===== src/rtl/ex_mem_skid_reg.sv =====
// EX/MEM pipeline register with valid/ready handshake, 2-entry skid buffer and flush.
// Define EX_MEM_STATS_EN to add saturating stall/flush statistics counters.
module ex_mem_skid_reg #(
   parameter int DATA_W = 32,
   parameter int REG_W  = 5,
   parameter int SIDE_W = 4,
   parameter int STAT_W = 16
) (
   input  logic              clk,
   input  logic              rst,
   input  logic              valid_EX,
   output logic              ready_EX,
   input  logic [DATA_W-1:0] aluRes_EX,
   input  logic [DATA_W-1:0] writeData_EX,
   input  logic [REG_W-1:0]  writeReg_EX,
   input  logic              memToReg_EX,
   input  logic              memWrite_EX,
   input  logic              regWrite_EX,
   input  logic [SIDE_W-1:0] side_EX,
   input  logic              flush,
   output logic              valid_MEM,
   input  logic              ready_MEM,
   output logic [DATA_W-1:0] aluRes_MEM,
   output logic [DATA_W-1:0] writeData_MEM,
   output logic [REG_W-1:0]  writeReg_MEM,
   output logic [SIDE_W-1:0] side_MEM,
   output logic              memToReg_MEM,
   output logic              memWrite_MEM,
   output logic              regWrite_MEM
`ifdef EX_MEM_STATS_EN
   ,
   output logic [STAT_W-1:0] stallCnt,
   output logic [STAT_W-1:0] flushCnt
`endif
);

   localparam int PAY_W = 2*DATA_W + REG_W + SIDE_W + 3;

   typedef enum logic [1:0] {
      ST_EMPTY = 2'd0,
      ST_ONE   = 2'd1,
      ST_TWO   = 2'd2
   } state_t;

   state_t           r_state;
   state_t           w_state_nxt;
   logic [PAY_W-1:0] r_head;
   logic [PAY_W-1:0] r_skid;
   logic [PAY_W-1:0] w_in_pay;
   logic             w_vh;
   logic             w_vs;
   logic             w_acc;
   logic             w_con;
   logic             w_load_h;
   logic             w_load_s;
   logic             w_h_from_s;
   logic             w_m2r;
   logic             w_mw;
   logic             w_rw;

   assign w_in_pay = {aluRes_EX, writeData_EX, writeReg_EX, side_EX,
                      memToReg_EX, memWrite_EX, regWrite_EX};
   assign w_vh     = (r_state != ST_EMPTY);
   assign w_vs     = (r_state == ST_TWO);
   // ready depends only on the skid valid bit, never on ready_MEM
   assign ready_EX = ~w_vs & ~rst;
   assign w_acc    = valid_EX & ready_EX;
   assign w_con    = w_vh & ready_MEM;

   always_comb begin
      w_state_nxt = r_state;
      w_load_h    = 1'b0;
      w_load_s    = 1'b0;
      w_h_from_s  = 1'b0;
      case (r_state)
         ST_EMPTY: begin
            if (w_acc) begin
               w_state_nxt = ST_ONE;
               w_load_h    = 1'b1;
            end
         end
         ST_ONE: begin
            if (w_acc && w_con) begin
               w_load_h    = 1'b1;
            end else if (w_acc) begin
               w_state_nxt = ST_TWO;
               w_load_s    = 1'b1;
            end else if (w_con) begin
               w_state_nxt = ST_EMPTY;
            end
         end
         ST_TWO: begin
            if (w_con) begin
               w_state_nxt = ST_ONE;
               w_h_from_s  = 1'b1;
            end
         end
         default: w_state_nxt = ST_EMPTY;
      endcase
      if (flush) begin
         w_state_nxt = ST_EMPTY;
         w_load_h    = 1'b0;
         w_load_s    = 1'b0;
         w_h_from_s  = 1'b0;
      end
   end

   always_ff @(posedge clk) begin
      if (rst) begin
         r_state <= ST_EMPTY;
      end else begin
         r_state <= w_state_nxt;
      end
   end

   always_ff @(posedge clk) begin
      if (rst) begin
         r_head <= '0;
         r_skid <= '0;
      end else begin
         if (w_load_h) begin
            r_head <= w_in_pay;
         end else if (w_h_from_s) begin
            r_head <= r_skid;
         end
         if (w_load_s) begin
            r_skid <= w_in_pay;
         end
      end
   end

   assign {aluRes_MEM, writeData_MEM, writeReg_MEM, side_MEM, w_m2r, w_mw, w_rw} = r_head;
   assign valid_MEM    = w_vh;
   // bubbles must never write memory or the register file
   assign memToReg_MEM = w_m2r & w_vh;
   assign memWrite_MEM = w_mw  & w_vh;
   assign regWrite_MEM = w_rw  & w_vh;

`ifdef EX_MEM_STATS_EN
   localparam logic [STAT_W-1:0] STAT_MAX = {STAT_W{1'b1}};

   logic [STAT_W-1:0] r_stall_cnt;
   logic [STAT_W-1:0] r_flush_cnt;
   logic [1:0]        w_held;
   logic [STAT_W:0]   w_flush_sum;

   // vS implies vH, so the held count is 2 in TWO and 1 in ONE
   assign w_held      = {w_vs, w_vh & ~w_vs};
   assign w_flush_sum = {1'b0, r_flush_cnt} + {{(STAT_W-1){1'b0}}, w_held};

   always_ff @(posedge clk) begin
      if (rst) begin
         r_stall_cnt <= {STAT_W{1'b0}};
         r_flush_cnt <= {STAT_W{1'b0}};
      end else begin
         if (w_vh && !ready_MEM && (r_stall_cnt != STAT_MAX)) begin
            r_stall_cnt <= r_stall_cnt + {{(STAT_W-1){1'b0}}, 1'b1};
         end
         if (flush) begin
            r_flush_cnt <= (w_flush_sum > {1'b0, STAT_MAX}) ? STAT_MAX : w_flush_sum[STAT_W-1:0];
         end
      end
   end

   assign stallCnt = r_stall_cnt;
   assign flushCnt = r_flush_cnt;
`else
   logic [STAT_W-1:0] w_stats_unused;
   assign w_stats_unused = {STAT_W{1'b0}};
`endif

endmodule


===== config.mk =====
export PLATFORM = ihp-sg13g2
export DESIGN_NAME = ex_mem_skid_reg
export DESIGN_NICKNAME = d
export VERILOG_FILES = /design/src/rtl/ex_mem_skid_reg.sv
export SDC_FILE = /design/constraint.sdc
export NUM_CORES = 1
export LEC_CHECK = 0
export BUFFER_PORTS_ARGS = -buffer_cell sg13g2_buf_4
export CAP_MARGIN = 40
export CORE_ASPECT_RATIO = 1.25
export CORE_MARGIN = 22
export CORE_UTILIZATION = 60
export CTS_BUF_LIST = sg13g2_buf_8
export DETAILED_ROUTE_END_ITERATION = 10
export GPL_TIMING_DRIVEN = 0
export PLACE_DENSITY = 0.88
export SLEW_MARGIN = 15
export SYNTH_ARGS = -nofsm -noshare
export SYNTH_HDL_FRONTEND = slang
export SYNTH_SLANG_ARGS = --single-unit

===== constraint.sdc =====
create_clock -name clk -period 1.7 [get_ports clk]
set_input_delay 0.17 -clock clk [delete_from_list [all_inputs] [get_ports clk]]
set_output_delay 0.17 -clock clk [all_outputs]
set_load 0.02 [all_outputs]

==> results of run 1 <==
[worst max-delay path, cell delays in order (launching register included)]
cell,delay (ns)
sg13g2_dfrbpq_1,0.17
sg13g2_buf_2,0.10
sg13g2_nand2b_2,0.08
sg13g2_nand3_1,0.07
sg13g2_buf_2,0.12
sg13g2_buf_2,0.11
sg13g2_buf_1,0.21
sg13g2_buf_2,0.16
sg13g2_buf_1,0.20
sg13g2_nand3b_1,0.16
sg13g2_a21oi_1,0.09
[synthesized netlist by cell type (2+ instances only)]
cell type	instances	area share
sg13g2_buf_8	5	0.0089
sg13g2_nor4_2	2	0.0033
sg13g2_nor2_1	4	0.0022
sg13g2_nand2_1	154	0.084
sg13g2_a22oi_1	76	0.062
sg13g2_buf_4	6	0.0066
sg13g2_nand3_1	2	0.0014
sg13g2_buf_1	110	0.060
sg13g2_inv_1	3	0.0012
sg13g2_dfrbpq_1	154	0.57
sg13g2_buf_2	22	0.015
sg13g2_a21oi_1	155	0.11
sg13g2_nand3b_1	76	0.073
sg13g2_nor4_1	2	0.0016
sg13g2_nor2b_1	6	0.0041
[placed cells by master, fill, tap and decap left out]
| cell type | count |
|---|---|
| sg13g2_nand2_1 | 154 |
| sg13g2_nand2b_1 | 1 |
| sg13g2_o21ai_1 | 1 |
| sg13g2_buf_1 | 174 |
| sg13g2_buf_2 | 24 |
| sg13g2_nor4_1 | 2 |
| sg13g2_nor4_2 | 2 |
| sg13g2_inv_1 | 9 |
| sg13g2_buf_4 | 163 |
| sg13g2_buf_8 | 54 |
| sg13g2_dfrbpq_1 | 154 |
| sg13g2_tiehi | 154 |
| sg13g2_a22oi_1 | 76 |
| sg13g2_a21oi_1 | 155 |
| sg13g2_nor2b_1 | 6 |
| sg13g2_nand2b_2 | 1 |
| sg13g2_nand3_1 | 2 |
| sg13g2_nand3b_1 | 76 |
| sg13g2_nor2_1 | 4 |
[metal layers]
metal	up-vias	global-route usage	wire (um)
Metal4	2	0.00877	1950
Metal5	-	0	18
Metal1	3476	-	-
Metal3	269	0.158	12300
Metal2	3126	0.317	17900
[stage by stage]
step / hold WS (ns) / worst slack [ns]
2_1_floorplan: 0.230 / 0.692
3_3_place_gp: 0.286 / 0.418
3_5_place_dp: 0.288 / 0.0358
5_1_grt: 0.0116 / 0.00732
4_1_cts: 0.0256 / 0.0347
6_report: 0.0368 / 0.106
[timing repair]
action	CTS	global route
gates resized for setup	0	2
endpoints found under the setup margin	0	70
hold buffers	0	0
setup buffers	0	1
[worst min path at each step]
stage | startpoint | end | slack [ns]
floorplan | flush | r_state[1] | 0.23
global placement | r_skid[35] | r_skid[35] | 0.29
detailed placement | r_skid[32] | r_skid[32] | 0.29
CTS | aluRes_EX[1] | r_skid[45] | 0.03
global route | ready_MEM | r_state[1] | 0.01
finish | flush | r_state[1] | 0.04
[cell families (layout without fill, tap and decap cells)]
family | Yosys count | after routing | share of synthesized area
DFF | 154 | 154 | 0.568
AOI/OAI and AO/OA | 232 | 232 | 0.169
and+or+nand+nor | 248 | 248 | 0.171
buffers and inverters | 146 | 424 | 0.0918
other | 1 | 154 | 0.000546
[state kept, by name, summed over array words and instances, names as in the netlist]
name,count
r_head,76
r_skid,76
r_state,2
[cell type report]
type	count	area [um^2]	area share
clock inverter	6	32.7	0.00178
clock buffer	49	1160	0.0630
sequential	154	7540	0.411
inverter	3	16.3	0.000890
buffer	143	1200	0.0656
multi-input combinational	480	4520	0.246
timing repair buffer	223	2760	0.151
tie	154	1120	0.0609
[power by group through the flow]
stage / logic, mW / clock network (mW) / registers (mW)
finish: 0.479 / 3.24 / 5.01
global route: 0.520 / 3.40 / 5.02
CTS: 0.470 / 3.23 / 5.01
detailed placement: 0.464 / 0 / 5.05
global placement: 0.436 / 0 / 5.05
floorplan: 0.210 / 0 / 5.05
==> key figures, run 1 <==
Timing
  – Max Freq: 0.627 GHz
  – Accumulated negative setup slack: 0 ns
  – Final setup violating endpoints: 0
  – Transition time of the tightest slew-check pin: 0.286 ns
  – Number of hold violations in the final report: 0
  – RSZ-0062 raised after global routing: false
  – Final Max Slew Viols: 0
  – Worst setup skew after layout: 0.00414 ns
  – Max-slew headroom: 0.886
  – Final period utilization: 0.938
  – Number of max-fanout violations in the final report: 1
  – Post-layout min period: 1.59 ns

Clocking
  – Clock tree from TritonCTS: done
  – Clock Pin Slew Worst Setup and Hold Paths: 0.03 ns
  – Clock root buffer: sg13g2_buf_8
  – Clock buffers created by TritonCTS: 49
  – Worst-Skew Late Latency: 0.30 ns
  – Number of H-tree branching levels: 5
  – Max Buffers Root-to-Sink: 3
  – Sinks on Clock Net: 154

Floorplanning
  – Tap Count: 0
  – DIE AREA: 0.0373 mm^2
  – Std-Cell Rows: 43
  – Initial Utilization: 0.615
  – Total I/O pin count: 159
  – Die span in x: 177 um
  – Die outline height: 210 um
  – Core Box Area: 0.0216 mm^2

Layout
  – Layout overhead on the synthesized area: 38.1%
  – Count of placed standard cells in the final layout, fillers left out: 1212
  – Total of fill cells in the finished design: 816
  – Layout Nets: 1289
  – Final std cell area, no fill: 0.0183 mm^2
  – Fraction of layout instances using a drive strength above 1: 0.201
  – Diode count: 0
  – End-of-flow core utilization: 0.849

Placement
  – Half-perimeter wire length after placement: 24.7 mm
  – Routability congestion estimate from global placement: 0.521
  – Placed instance count: 1156
  – Port Buf Inserts: 157
  – Area after DPL: 0.0171 mm^2

Route
  – Vias per cell: 5.67
  – Drt initial violations: 393
  – Wire per inst: 26.5 um
  – Final routed wirelength across all metal layers: 32.1 mm
  – Vias: 6873
  – Detailed-routing iteration count for the pre-antenna-repair pass: 6
  – DR DRC count: 0
  – ANT nets after route: 0

Logic synthesis
  – YS warnings: 1
  – Number of flip-flops and latches in the synthesized netlist: 154
  – Number of different library cells in the post-synthesis netlist: 19
  – Cell area after technology mapping: 0.0133 mm^2
  – Synthesized netlist cell count: 781
  – Most instantiated flip-flop cell in the synthesis netlist: sg13g2_dfrbpq_1
  – Proportion of synthesized chip area in sequential cells: 0.568
  – Mean Syn Cell Area: 17.0 um^2

Power and ir drop
  – Comb pwr share: 0.055
  – Switching power of the nets: 1.40 mW
  – Maximum vdd drop: 6960 uV
  – Clock network fraction of total power: 0.371
  – Leakage dissipation: 337 nW
  – Portion of total power attributed to sequential cells: 0.574
  – Pwr/cell area: 476 mW/mm^2
  – Switching fraction of total power: 0.161
  – Power Total: 8.73 mW
  – Internal portion of total power: 7.33 mW

Job
  – Max-capacitance violation count: 0

Run status
  – Violated checks: max-fanout violations
  – Result of the run: complete, but fails checks

Setup path
  – CP startpoint kind: register
  – Critical Path Sink: r_head[20]
  – Reg2Reg Capture Point: r_head[20]
  – CP Capture Type: register
  – Depth of the worst register-to-register path: 10
  – FF-to-FF setup slack: 0.11 ns
  – Worst Path Required: 1.88 ns
  – Highest net fanout along the worst path: 8
  – Critical path origin: r_state[0]
  – Classification of the worst setup path: register to register
  – Data arrival time of the worst path: 1.77 ns
  – Startpoint of the most critical register-to-register path: r_state[0]

Global routing
  – Global router's overall resource usage: 0.116
  – Pin count of the biggest net entering global routing: 17
  – Initial antenna violation count: 0
  – Overflow left after global routing: 0
  – Global-route wire length before repair: 49.2 mm
  – Via count of the first global-routing pass: 6935

Hold path
  – Path type of the worst min-delay path: primary input to register
  – Hold Path Depth: 2
Power figures use the tool's default switching activity.
==> inputs of run 2 (changes only) <==
--- a/config.mk
+++ b/config.mk
@@ -7,13 +7,15 @@
 export LEC_CHECK = 0
 export BUFFER_PORTS_ARGS = -buffer_cell sg13g2_buf_4
 export CAP_MARGIN = 40
+export CELL_PAD_IN_SITES_DETAIL_PLACEMENT = 0
+export CELL_PAD_IN_SITES_GLOBAL_PLACEMENT = 1
 export CORE_ASPECT_RATIO = 1.25
 export CORE_MARGIN = 22
-export CORE_UTILIZATION = 60
+export CORE_UTILIZATION = 48
 export CTS_BUF_LIST = sg13g2_buf_8
 export DETAILED_ROUTE_END_ITERATION = 10
 export GPL_TIMING_DRIVEN = 0
-export PLACE_DENSITY = 0.88
+export PLACE_DENSITY_LB_ADDON = 0.1
 export SLEW_MARGIN = 15
 export SYNTH_ARGS = -nofsm -noshare
 export SYNTH_HDL_FRONTEND = slang
==> run 2 against run 1 <==
Effect of this change:
- register-to-register slack improved by 0.05 ns
- largest power group unchanged
- via count shrank 3.2%
- final cell count grew 0.17%
- utilization down 18 points
- critical path type unchanged
- sequential share of layout area barely moved
- the run still ends with max-fanout violations unresolved
- fmax increased by 3.1%
- setup slack better by 0.048 ns
- largest cell class unchanged
- count of clock-buffer cells in the layout did not move
==> key figures, run 2 (synthesis results as in run 1) <==
Run status
  – Result of the run: complete, but fails checks
  – Violated checks: max-fanout violations

Clocking
  – Clock root buffer: sg13g2_buf_8
  – Worst-Skew Late Latency: 0.30 ns (about the same)
  – Clock buffers created by TritonCTS: 49 (unchanged)
  – Sinks on Clock Net: 154 (unchanged)
  – Number of H-tree branching levels: 5 (unchanged)
  – Clock Pin Slew Worst Setup and Hold Paths: 0.03 ns (about the same)
  – Max Buffers Root-to-Sink: 3 (unchanged)
  – Clock tree from TritonCTS: done

Setup path
  – Worst Path Required: 1.87 ns (about the same)
  – Classification of the worst setup path: register to register
  – CP startpoint kind: register
  – CP Capture Type: register
  – Data arrival time of the worst path: 1.71 ns (-0.06 ns)
  – Highest net fanout along the worst path: 8 (unchanged)

Floorplanning
  – Core Box Area: 0.0275 mm^2 (+27%)
  – Std-Cell Rows: 49 (+14%)
  – Die span in x: 193 um (+8.9%)
  – Initial Utilization: 0.484 (-0.131)
  – DIE AREA: 0.0443 mm^2 (+19%)
  – Tap Count: 0 (unchanged)
  – Die outline height: 230 um (+9.3%)
  – Total I/O pin count: 159 (unchanged)

Route
  – Drt initial violations: 296 (-25%)
  – Vias per cell: 5.48 (-3.4%)
  – Vias: 6653 (-3.2%)
  – DR DRC count: 0 (unchanged)
  – Detailed-routing iteration count for the pre-antenna-repair pass: 4 (-2)
  – ANT nets after route: 0 (unchanged)
  – Wire per inst: 25.5 um (-3.8%)
  – Final routed wirelength across all metal layers: 30.9 mm (-3.6%)

Power and ir drop
  – Pwr/cell area: 476 mW/mm^2 (about the same)
  – Portion of total power attributed to sequential cells: 0.573 (about the same)
  – Comb pwr share: 0.054 (about the same)
  – Internal portion of total power: 7.33 mW (about the same)
  – Switching fraction of total power: 0.162 (+0.00103)
  – Clock network fraction of total power: 0.373 (+0.002)
  – Switching power of the nets: 1.41 mW (+0.77%)
  – Maximum vdd drop: 6830 uV (-1.9%)
  – Leakage dissipation: 667 nW (+98%)

Timing
  – Number of max-fanout violations in the final report: 1 (unchanged)
  – Number of hold violations in the final report: 0 (unchanged)
  – Max-slew headroom: 0.902 (+0.0156)
  – RSZ-0062 raised after global routing: false
  – Setup ws final: 0.154 ns (+0.0481 ns)
  – Accumulated negative setup slack: 0 ns (unchanged)
  – Final setup violating endpoints: 0 (unchanged)
  – Transition time of the tightest slew-check pin: 0.247 ns (-0.0391 ns)
  – Hold Worst Slack: 0.0311 ns (-0.00574 ns)
  – Post-layout min period: 1.55 ns (-0.0481 ns)
  – Worst setup skew after layout: 0.00311 ns (-0.00103 ns)
  – Final period utilization: 0.909 (-0.0283)
  – Final Max Slew Viols: 0 (unchanged)
  – Max Freq: 0.647 GHz (+3.1%)

Hold path
  – Path type of the worst min-delay path: primary input to register

Layout
  – Layout overhead on the synthesized area: 38.2% (about the same)
  – Most frequent cells in the layout: sg13g2_buf_1 (174), sg13g2_buf_4 (163), sg13g2_a21oi_1 (155)
  – Count of placed standard cells in the final layout, fillers left out: 1214 (+0.17%)
  – Fraction of layout instances using a drive strength above 1: 0.203 (+0.00132)
  – Leading cell type in the layout, fill and taps excluded: sg13g2_buf_1
  – Layout Nets: 1291 (+0.16%)
  – Largest regs: r_head x76, r_skid x76, r_state x2
  – Diode count: 0 (unchanged)

Placement
  – Dpl ws: -0.0261 ns (-0.0619 ns)
  – Half-perimeter wire length after placement: 24.3 mm (-1.4%)
  – Placed instance count: 1156 (unchanged)
  – Port Buf Inserts: 157 (unchanged)
  – Routability congestion estimate from global placement: 0.538 (+3.2%)

Job
  – Max-capacitance violation count: 0 (unchanged)

Global routing
  – Pin count of the biggest net entering global routing: 17 (unchanged)
  – Overflow left after global routing: 0 (unchanged)
  – Global router's overall resource usage: 0.0953 (-0.0209)
  – Via count of the first global-routing pass: 7019 (+1.2%)
  – Global-route wire length before repair: 47.5 mm (-3.3%)
  – Initial antenna violation count: 0 (unchanged)
[run 2: changes by cell type in the layout (fill, tap and decap cells not counted)]
cell / delta
sg13g2_buf_2: +2
[run 2: timing repair]
action	CTS	global route
hold buffers	0	0
setup buffers	0	3
pin swaps	0	2
endpoints found under the setup margin	32	59
resized for setup	1	3
cloned	0	0
[run 2: path summary, 6_finish.rpt]
path / from / endpoint / slack, ns / cells after the start
max: r_state[1] / r_head[43] / 0.15 / 9
min: ready_MEM / r_state[1] / 0.03 / 2
max reg2reg: r_state[1] / r_head[43] / 0.15 / 9
min reg2reg: r_skid[33] / r_skid[33] / 0.30 / 2
[run 2: worst max-delay path: stages (launching register included)]
cell	delay, ns
sg13g2_dfrbpq_1	0.22
sg13g2_inv_1	0.08
sg13g2_nor4_1	0.16
sg13g2_buf_2	0.19
sg13g2_buf_8	0.11
sg13g2_buf_2	0.14
sg13g2_buf_2	0.12
sg13g2_buf_1	0.19
sg13g2_a22oi_1	0.12
sg13g2_a21oi_1	0.08
[run 2: layout make-up]
| class | count | area, um^2 |
|---|---|---|
| tie | 154 | 1120 |
| multi-input combinational | 480 | 4520 |
| sequential | 154 | 7540 |
| buffer | 143 | 1200 |
| clock buffer | 49 | 1160 |
| timing repair buffer | 225 | 2780 |
| fill | 1434 | 9110 |
| clock inverter | 6 | 32.7 |
| inverter | 3 | 16.3 |
[run 2: routing by layer]
metal	vias to the layer above	global-route usage	wire length [um]
Metal1	3483	-	-
Metal2	3022	0.245	16200
Metal3	145	0.145	13600
Metal4	3	0.00379	1180
Metal5	-	0	28
[run 2: power groups by stage]
stage / logic, mW / registers, mW / clock network (mW)
3_5_place_dp: 0.466 / 5.05 / 0
3_3_place_gp: 0.443 / 5.05 / 0
2_1_floorplan: 0.210 / 5.05 / 0
4_1_cts: 0.468 / 5.01 / 3.29
5_1_grt: 0.520 / 5.01 / 3.47
6_report: 0.471 / 5.01 / 3.26
[run 2: through the flow]
stage	area, um^2	util	power, mW
2_1_floorplan	14400	-	5.26
3_3_place_gp	16700	0.607	5.49
3_5_place_dp	17100	0.624	5.52
4_1_cts	18300	0.668	8.77
5_1_grt	18400	0.669	9.01
6_report	18400	0.669	8.74
==> inputs of run 3 (changes only) <==
--- a/config.mk
+++ b/config.mk
@@ -5,15 +5,15 @@
 export SDC_FILE = /design/constraint.sdc
 export NUM_CORES = 1
 export LEC_CHECK = 0
-export BUFFER_PORTS_ARGS = -buffer_cell sg13g2_buf_4
 export CAP_MARGIN = 40
 export CELL_PAD_IN_SITES_DETAIL_PLACEMENT = 0
 export CELL_PAD_IN_SITES_GLOBAL_PLACEMENT = 1
 export CORE_ASPECT_RATIO = 1.25
 export CORE_MARGIN = 22
-export CORE_UTILIZATION = 48
+export CORE_UTILIZATION = 50
 export CTS_BUF_LIST = sg13g2_buf_8
 export DETAILED_ROUTE_END_ITERATION = 10
+export DONT_BUFFER_PORTS = 1
 export GPL_TIMING_DRIVEN = 0
 export PLACE_DENSITY_LB_ADDON = 0.1
 export SLEW_MARGIN = 15
==> constraint.sdc (replaced) <==
create_clock -name clk -period 1.6 [get_ports clk]
set_input_delay 0.16 -clock clk [delete_from_list [all_inputs] [get_ports clk]]
set_output_delay 0.16 -clock clk [all_outputs]
set_load 0.02 [all_outputs]
==> run 3 against run 2 <==
Effect of this change:
- the flow still finishes with violations (max-fanout violations)
- non-clock buffer count is 65 lower
- first-iteration DRC count rose by 12%
- fmax is 4.2% higher
- die area down 3.2%
- sequential power increased by 6.4%
- clock power up 6%
- setup slack lost 0.038 ns
==> key figures, run 3 (synthesis results as in run 1) <==
Run status
  – Result of the run: complete, but fails checks
  – Violated checks: max-fanout violations

Setup path
  – Cell at the slowest stage of the critical path: sg13g2_dfrbpq_1
  – Cell class contributing the biggest share of worst-path delay: buffers and inverters
  – Path length in cells of the critical path: 8 (-1)
  – Highest net fanout along the worst path: 8 (unchanged)
  – Classification of the worst setup path: register to register
  – CP startpoint kind: register
  – Data arrival time of the worst path: 1.65 ns (-0.06 ns)
  – CP Capture Type: register
  – Depth of the worst register-to-register path: 8 (-1)
  – Crit-path most repeated cell: sg13g2_buf_4
  – FF-to-FF setup slack: 0.12 ns (-0.04 ns)
  – Worst Path Required: 1.76 ns (-0.11 ns)
  – Worst path max stage delay: 0.21 ns (about the same)
  – Number of buffer and inverter instances along the worst setup path: 4 (-2)
  – Cell-by-cell trace of the critical path: nand2b_1, nor4_2, buf_4, buf_2, buf_4, buf_1, a22oi_1, a21oi_1

Clocking
  – Number of H-tree branching levels: 5 (unchanged)
  – Clock Pin Slew Worst Setup and Hold Paths: 0.03 ns (about the same)
  – Clock root buffer: sg13g2_buf_8
  – Sinks on Clock Net: 154 (unchanged)
  – Clock tree from TritonCTS: done
  – Clock buffers created by TritonCTS: 49 (unchanged)
  – Worst-Skew Late Latency: 0.31 ns (about the same)
  – Max Buffers Root-to-Sink: 3 (unchanged)

Timing
  – Transition time of the tightest slew-check pin: 0.263 ns (+0.0169 ns)
  – Number of hold violations in the final report: 0 (unchanged)
  – Post-layout min period: 1.48 ns (-0.0620 ns)
  – Worst setup skew after layout: 0.0123 ns (+0.00917 ns)
  – Final setup violating endpoints: 0 (unchanged)
  – Max-slew headroom: 0.895 (-0.00674)
  – Setup ws final: 0.116 ns (-0.0380 ns)
  – Accumulated negative setup slack: 0 ns (unchanged)
  – Number of max-fanout violations in the final report: 1 (unchanged)
  – Final period utilization: 0.927 (+0.0181)
  – Max Freq: 0.674 GHz (+4.2%)
  – Final Max Slew Viols: 0 (unchanged)

Layout
  – Total of fill cells in the finished design: 1343 (-6.3%)
  – End-of-flow core utilization: 0.668 (about the same)
  – Layout overhead on the synthesized area: 32.7%
  – Largest regs: r_head x76, r_skid x76, r_state x2
  – Total area of multi-input combinational cells: 0.00452 mm^2 (about the same)
  – Count of placed standard cells in the final layout, fillers left out: 1149 (-5.4%)
  – Layout Nets: 1226 (-5.0%)
  – Sequential cell area: 0.00754 mm^2 (unchanged)
  – Leading cell type in the layout, fill and taps excluded: sg13g2_buf_1
  – Diode count: 0 (unchanged)
  – Most frequent cells in the layout: sg13g2_buf_1 (163), sg13g2_a21oi_1 (155), sg13g2_nand2_1 (154), sg13g2_dfrbpq_1 (154), sg13g2_tiehi (154)
  – Fraction of layout instances using a drive strength above 1: 0.0870 (-0.116)

Global routing
  – Initial antenna violation count: 0 (unchanged)
  – Global router's overall resource usage: 0.102 (+0.00680)
  – Overflow left after global routing: 0 (unchanged)
  – Global-route wire length before repair: 49.4 mm (+4.0%)
  – Pin count of the biggest net entering global routing: 17 (unchanged)
  – Via count of the first global-routing pass: 6786 (-3.3%)

Hold path
  – Hold Path Depth: 2 (unchanged)
  – Path type of the worst min-delay path: primary input to register

Placement
  – Dpl ws: -0.176 ns (-0.150 ns)
  – Placed instance count: 999 (-14%)
  – Half-perimeter wire length after placement: 24.5 mm (+0.83%)
  – Routability congestion estimate from global placement: 0.556 (+3.3%)
  – Port Buf Inserts: 0 (-100%)

Route
  – Final routed wirelength across all metal layers: 32.4 mm (+4.6%)
  – Drt initial violations: 331 (+12%)
  – DR DRC count: 0 (unchanged)
  – ANT nets after route: 0 (unchanged)
  – Detailed-routing iteration count for the pre-antenna-repair pass: 5 (+1)
  – Vias per cell: 5.65 (+3.1%)
  – Wire per inst: 28.2 um (+11%)
  – Vias: 6494 (-2.4%)

Floorplanning
  – Die outline height: 226 um (-1.6%)
  – Tap Count: 0 (unchanged)
  – Die span in x: 190 um (-1.6%)
  – Initial Utilization: 0.504 (+0.0199)
  – Std-Cell Rows: 48 (-2.0%)
  – Total I/O pin count: 159 (unchanged)
  – Core Box Area: 0.0264 mm^2 (-3.9%)
  – DIE AREA: 0.0429 mm^2 (-3.2%)

Power and ir drop
  – Pwr/cell area: 524 mW/mm^2 (+10%)
  – Power Total: 9.25 mW (+5.8%)
  – Leakage dissipation: 647 nW (-3.0%)
  – Maximum vdd drop: 8900 uV (+30%)

Job
  – Max-capacitance violation count: 0 (unchanged)
run 3: cell types whose count changed in the layout (fill, tap and decap cells not counted):
| cell | delta |
|---|---|
| sg13g2_buf_4 | -155 |
| sg13g2_buf_2 | +8 |
| sg13g2_buf_1 | -11 |
| sg13g2_nor2b_1 | -1 |
| sg13g2_dlygate4sd3_1 | +93 |
| sg13g2_nor2b_2 | +1 |
run 3: final cells by class:
class | count | share of cell area
Buffer | 143 | 0.0685
Clock buffer | 49 | 0.0656
Clock inverter | 6 | 0.00185
Inverter | 3 | 0.000926
Multi-Input combinational cell | 480 | 0.256
Sequential cell | 154 | 0.428
Tie cell | 154 | 0.0634
Timing Repair Buffer | 160 | 0.115
run 3: routing by layer:
metal	routed length (um)	track usage	vias to the layer above
Metal1	-	-	3359
Metal2	18200	0.276	2967
Metal3	13200	0.147	168
Metal4	949	0.000418	0
Metal5	0	0	-
run 3: repair_timing:
item	CTS	global route
hold buffers	78	15
pin swaps	2	0
gates resized for setup	3	14
setup buffers	2	0
endpoints found under the setup margin	72	64
endpoints found under the hold margin	107	15
run 3: final timing paths:
kind	from	end
hold / removal	aluRes_EX[7]	r_head[51]
setup / recovery	r_state[1]	r_head[40]
hold reg to reg	r_skid[22]	r_skid[22]
setup reg to reg	r_state[1]	r_head[40]
run 3: where the power goes:
part           total [mW]  internal [mW]  switching, mW
Clock                3.45           2.25           1.20
Sequential           5.33           5.31         0.0220
Combinational       0.470          0.213          0.258
run 3: worst reg2reg max path, stage by stage, from the launching register on:
cell and delay, ns:
sg13g2_dfrbpq_1 0.21, sg13g2_nand2b_1 0.17, sg13g2_nor4_2 0.18, sg13g2_buf_4 0.14, sg13g2_buf_2 0.14, sg13g2_buf_4 0.13, sg13g2_buf_1 0.18, sg13g2_a22oi_1 0.11
sg13g2_a21oi_1 0.10
run 3: metrics by stage:
stage | hold WS (ns) | instance area (um^2)
after floorplan | 0.220 | 14400
after global placement | 0.229 | 14400
after detailed placement | 0.230 | 14900
after CTS | 0.0000659 | 17400
after global routing | 0.00454 | 17600
final | 0.0152 | 17600
